$ cat src/rtl/arbiter_puf_eval.sv
// Arbiter PUF evaluator: drives a challenge-selected delay chain with a pulse,
// majority-votes N_EVAL arbiter samples per bit and assembles a response word.
module arbiter_puf_eval #(
  parameter int N_STAGES   = 16,
  parameter int N_EVAL     = 5,
  parameter int RESP_BITS  = 8,
  parameter int SETTLE_CYC = 3
) (
  input  logic                 clk,
  input  logic                 rst,
  input  logic                 start,
  input  logic [N_STAGES-1:0]  challenge,
  input  logic                 test_en,
  input  logic                 test_bit,
  output logic                 busy,
  output logic                 done,
  output logic [RESP_BITS-1:0] response,
  output logic                 unstable,
  output logic [N_STAGES-1:0]  cur_challenge,
  output logic [2:0]           state_dbg
);

  localparam logic [2:0] S_IDLE    = 3'd0;
  localparam logic [2:0] S_LAUNCH  = 3'd1;
  localparam logic [2:0] S_CAPTURE = 3'd2;
  localparam logic [2:0] S_RELEASE = 3'd3;
  localparam logic [2:0] S_DONE    = 3'd4;

  localparam int SW = $clog2(SETTLE_CYC);
  localparam int EW = (N_EVAL > 1) ? $clog2(N_EVAL) : 1;
  localparam int OW = $clog2(N_EVAL + 1);
  localparam int BW = (RESP_BITS > 1) ? $clog2(RESP_BITS) : 1;

  localparam logic [SW-1:0] SETTLE_LAST = SW'(SETTLE_CYC - 1);
  localparam logic [EW-1:0] EVAL_LAST   = EW'(N_EVAL - 1);
  localparam logic [BW-1:0] BIT_LAST    = BW'(RESP_BITS - 1);
  localparam logic [OW-1:0] VOTE_HALF   = OW'(N_EVAL / 2);
  localparam logic [OW-1:0] VOTE_FULL   = OW'(N_EVAL);

  logic [2:0]           state, state_n;
  logic                 pulse_q;
  logic [SW-1:0]        settle_cnt;
  logic [EW-1:0]        eval_cnt;
  logic [BW-1:0]        bit_idx;
  logic [OW-1:0]        ones_cnt;
  logic [RESP_BITS-1:0] shadow;
  logic                 unst_shadow;
  logic [1:0]           sync_q;
  logic                 arb_q;
  logic [1:0]           chain_out;

  // Each stage passes the two paths straight on a 0 bit and crosses them on a 1.
  function automatic logic [1:0] chain_eval(input logic p, input logic [N_STAGES-1:0] c);
    logic top, bot, tmp;
    top = p;
    bot = p;
    for (int i = 0; i < N_STAGES; i++) begin
      tmp = top;
      top = c[i] ? bot : top;
      bot = c[i] ? tmp : bot;
    end
    return {top, bot};
  endfunction

  assign chain_out = chain_eval(pulse_q, cur_challenge);

  // The arbiter races the two paths: the top edge samples the bottom level.
  always_ff @(posedge chain_out[1]) begin
    arb_q <= chain_out[0];
  end

  always_ff @(posedge clk) begin
    if (rst) sync_q <= 2'b00;
    else     sync_q <= {sync_q[0], test_en ? test_bit : arb_q};
  end

  logic last_settle, last_eval, last_bit, commit, bit_val, bit_split;
  logic [RESP_BITS-1:0] shadow_n;
  logic                 unst_n;
  logic [N_STAGES-1:0]  chal_step;

  assign last_settle = (settle_cnt == SETTLE_LAST);
  assign last_eval   = (eval_cnt == EVAL_LAST);
  assign last_bit    = (bit_idx == BIT_LAST);
  assign commit      = (state == S_RELEASE) && last_settle && last_eval;
  assign bit_val     = (ones_cnt > VOTE_HALF);
  assign bit_split   = (ones_cnt != '0) && (ones_cnt != VOTE_FULL);
  assign shadow_n    = (shadow << 1) | RESP_BITS'(bit_val);
  assign unst_n      = unst_shadow | bit_split;
  assign chal_step   = {cur_challenge[N_STAGES-2:0],
                        cur_challenge[N_STAGES-1] ^ cur_challenge[N_STAGES/2-1]};

  // Request protocol: start is taken only in IDLE; busy covers the run, and
  // done pulses for one cycle with response/unstable already valid.
  always_comb begin
    state_n = state;
    case (state)
      S_IDLE:    if (start) state_n = S_LAUNCH;
      S_LAUNCH:  if (last_settle) state_n = S_CAPTURE;
      S_CAPTURE: state_n = S_RELEASE;
      S_RELEASE: if (last_settle) state_n = (last_eval && last_bit) ? S_DONE : S_LAUNCH;
      S_DONE:    state_n = S_IDLE;
      default:   state_n = S_IDLE;
    endcase
  end

  always_ff @(posedge clk) begin
    if (rst) begin
      state         <= S_IDLE;
      pulse_q       <= 1'b0;
      settle_cnt    <= '0;
      eval_cnt      <= '0;
      bit_idx       <= '0;
      ones_cnt      <= '0;
      shadow        <= '0;
      unst_shadow   <= 1'b0;
      response      <= '0;
      unstable      <= 1'b0;
      cur_challenge <= '0;
    end else begin
      state   <= state_n;
      pulse_q <= (state_n == S_LAUNCH) || (state_n == S_CAPTURE);

      if (((state == S_LAUNCH) || (state == S_RELEASE)) && !last_settle)
        settle_cnt <= settle_cnt + 1'b1;
      else
        settle_cnt <= '0;

      if (state == S_IDLE && start) begin
        cur_challenge <= challenge;
        ones_cnt      <= '0;
        eval_cnt      <= '0;
        bit_idx       <= '0;
        shadow        <= '0;
        unst_shadow   <= 1'b0;
      end

      if (state == S_CAPTURE && sync_q[1])
        ones_cnt <= ones_cnt + 1'b1;

      if (state == S_RELEASE && last_settle) begin
        if (last_eval) begin
          eval_cnt      <= '0;
          ones_cnt      <= '0;
          shadow        <= shadow_n;
          unst_shadow   <= unst_n;
          cur_challenge <= chal_step;
          bit_idx       <= bit_idx + 1'b1;
          // Final commit publishes straight to the outputs so done sees them.
          if (last_bit) begin
            response <= shadow_n;
            unstable <= unst_n;
          end
        end else begin
          eval_cnt <= eval_cnt + 1'b1;
        end
      end
    end
  end

  assign busy      = (state == S_LAUNCH) || (state == S_CAPTURE) || (state == S_RELEASE);
  assign done      = (state == S_DONE);
  assign state_dbg = state;

  logic unused_ok;
  assign unused_ok = commit;

endmodule

$ cat config.mk
export PLATFORM = ihp-sg13g2
export DESIGN_NAME = arbiter_puf_eval
export DESIGN_NICKNAME = d
export VERILOG_FILES = /design/src/rtl/arbiter_puf_eval.sv
export SDC_FILE = /design/constraint.sdc
export NUM_CORES = 1
export LEC_CHECK = 0
export BUFFER_PORTS_ARGS = -buffer_cell sg13g2_buf_2
export CAP_MARGIN = 20
export CORE_MARGIN = 17
export CORE_UTILIZATION = 35
export DETAILED_ROUTE_END_ITERATION = 7
export PLACE_DENSITY = 0.62
export SLEW_MARGIN = 10
export SYNTH_ARGS = -nofsm -noshare
export SYNTH_HDL_FRONTEND = slang
export SYNTH_SLANG_ARGS = --single-unit
$ cat constraint.sdc
create_clock -name clk -period 1.45 [get_ports clk]
set_clock_uncertainty 0.1 [all_clocks]
set_input_delay 0 -clock clk [delete_from_list [all_inputs] [get_ports clk]]
set_output_delay 0 -clock clk [all_outputs]
set_load 0.05 [all_outputs]
==> results summary <==
The run finished with clean final reports. The area of the placeable core came out at between 0.01 and 0.015 mm2. The most common cell in the synthesized netlist is dfrbpq_1.

The maximum level of the CTS H-tree is 3. The well-tap cell count is 0. The overall track demand over capacity in global routing is 0.0565. The required arrival time at the worst endpoint came out at 1.46 ns. The global-route Metal3 utilization is 0.0955. Among all flip-flop cells after synthesis, the most frequent one is dfrbpq_1. The layer with the highest usage is Metal2. The clock tree from TritonCTS is done. The number of instances in the synthesized netlist is 240. The growth of design area from synthesis to finish is 31.4%. The count of pins over their slew limit is 0.

The type of element capturing the critical path is a flip-flop. The reported max-cap violation count came out at 0. The number of unconstrained endpoints came out at 1. The initial antenna violation count came out at 0.

Using the TritonRoute via totals, the vias-per-cell ratio works out to ~5.5. During placement, the flow inserted port buffers numbering 50. The I/O pin total came out at 51. The final number of setup-violating endpoints is 0. The launch instance of the worst register-to-register path is state_dbg[1].

The total CTS buffers is 9. The synthesized flop and latch total is 51. The post-synthesis average cell area is around 18 um2.

The count of unresolved DRC violations after routing is 0. The worst setup path is launched from a flip-flop. The final total negative setup slack is 0 ns.

The total power per unit cell area is roughly 480 mW/mm2. The longest clock path from root to sink contains 2 buffers. The slew at the pin closest to its max-slew limit came out at around 0.37 ns.

The CTS root buffer is buf_4. Of all cell types, the one taking the most synthesized area is dfrbpq_1. Summed over all layers, the global routing overflow is 0. The die covers about 0.021 mm2. Derived from the worst setup path, the maximum achievable clock frequency is between 700 and 800 MHz. The startpoint identified for the worst hold timing path is sync_q[0]. The class of the most critical setup path is flip-flop to flip-flop. Hold is met by around 0.16 ns. The number of max-fanout violations in the final report is 0. The routed via count is 2129. The maximum fanout along the worst path came out at 8. The class of the tightest hold or removal check is flip-flop to flip-flop. The clock period minus worst slack came out at 1.32 ns. The headroom to the max-slew limit came out at 0.853. The via count of the first global-routing pass is about 2300. The repair_antennas step left the layout with diodes totalling 0. Of the post-synthesis cell area, the dominant cell type holds 0.567. The first global-routing pass estimated roughly 14 mm of wire. Detailed placement finished with a half-perimeter wire length of between 6 and 7 mm. For this run, global-route usage on Metal4 was measured as 0.00215.

The first-pass iteration count of the detailed router came out at 4. The maximum number of pins on one net before global-route repair came out at 9. The final-report hold violation count is 0. The clock transition at the registers of the reported paths came out at about 0.050 ns. The count of yosys warnings during synthesis came out at 1.

Setup repair after global routing left no endpoint under its margin. Ranked by total cell area, the synthesized netlist is headed by dfrbpq_1 (57%), a221oi_1 (5.9%), o21ai_1 (3.9%). The final weighted congestion of routability-driven global placement came out at 0.490. The later-pin clock latency in the skew report came out at 0.24 ns. The highest ir drop seen on vdd is 5160 uV. At the worst endpoint, the arrival time is 1.33 ns. The total length of routed wires came out at 8.59 mm. The cell leakage power came out at between 400 and 500 nW. The share of layout cells above drive strength 1 came out at 0.189. The initial standard-cell utilization of the core came out at 0.359.

The final cycle utilization of the critical path came out at 0.912. The mean routed wirelength per cell is around 22 um. The number of placement rows came out at 29. The die extent in x is roughly 150 um. After the first detailed-routing iteration, the DRC count stood at between 150 and 200. Once detail routing completed, the nets flagged for antenna violations numbered 0. The sequential share of the synthesized area is 0.567. In the final design database the tool counted just over 400 nets. Ranked by instance count, the synthesized netlist is headed by dfrbpq_1 (51), inv_1 (22), o21ai_1 (19). The total standard cell area after synthesis came out at around 0.0044 mm2. The critical path launch point is state_dbg[1].

The count of unclocked register or latch pins is 1. Counting distinct cell types in the post-synthesis netlist gives 34. In the global route stage, Metal2 resource usage came out at 0.133. The die span in y came out at approximately 150 um.
==> report_power, final <==
part	internal [W]	total (W)	switching [W]
combinational	0.0000972	0.000262	0.000165
sequential	0.00191	0.00193	0.0000177
clock	0.000241	0.000560	0.000318
==> cells by family (layout without fill, tap and decap cells) <==
group                     count (synthesis)  count (layout)  synth area share
AOI/OAI and AO/OA                        65              65             0.166
xor gates and xnor gates                  5               5            0.0165
buffers and inverters                    39             135            0.0655
DFF                                      51              51             0.567
muxes                                     1               1           0.00412
other                                     1              51           0.00165
and+or+nand+nor                          78              78             0.179
==> timing repair <==
item	CTS	global route
hold buffers	21	0
endpoints found under the hold margin	26	0
resized for setup	0	4
setup buffers	0	1
endpoints found under the setup margin	0	12
==> worst max-delay path, stage by stage, from the launching register on <==
cell	delay (ns)
dfrbpq_2	0.24
nor2_1	0.12
nand3b_1	0.35
buf_4	0.19
o21ai_1	0.12
a221oi_1	0.07
==> layer usage <==
layer | up-vias | wire length, um
Metal1 | 1134 | -
Metal4 | 0 | 161
Metal5 | - | 0
Metal2 | 965 | 4330
Metal3 | 30 | 4090
==> state kept, by name, summed over array words and instances (netlist names) <==
name and cells:
cur_challenge 16, pulse_q 1, shadow 7, response 8, sync_q 2, settle_cnt 2
state_dbg 3, ones_cnt 3, bit_idx 3, unstable 1, eval_cnt 3, arb_q 1
unst_shadow 1
==> worst paths after layout <==
check | slack [ns] | end | cells past startpoint
setup / recovery | 0.13 | cur_challenge[14] | 5
hold / removal | 0.16 | sync_q[1] | 1
setup reg to reg | 0.13 | cur_challenge[14] | 5
hold reg to reg | 0.16 | sync_q[1] | 1
==> per-stage QoR <==
step                       util  cell area [um2]  total power, W  std cells  setup WS [ns]
after floorplan               -             4770         0.00210        290          0.124
after global placement    0.429             5260         0.00218        349          0.145
after detailed placement  0.429             5260         0.00218        349         0.0716
after CTS                 0.470             5770         0.00277        385         0.0297
after global routing      0.472             5790         0.00284        386         0.0231
final                     0.472             5790         0.00275        386          0.127
==> layout make-up <==
class	instances	area [um2]
clock buffers	9	131
repair buffers	98	1010
multi-input cells	149	1620
inverters	22	120
clock inverters	6	32.7
fillers	732	6470
flip-flops and latches	51	2500
tie cells	51	370
==> cells in the final DEF, fill, tap and decap left out, types with 3 or more instances in the layout <==
cell type       n
nor4_1          5
nand2_1        11
a21o_1         10
buf_2          53
nand2b_1        4
xor2_1          5
nand3b_1        4
buf_1          22
nor2_1          6
or2_1           3
o21ai_1        19
nor2b_1         5
nand3_1        17
tiehi          51
and4_1          7
a221oi_1       18
dlygate4sd3_1  21
buf_4          11
nor3_1          4
inv_1          28
a21oi_1        16
dfrbpq_1       49
(Power assumes the default switching activity.)
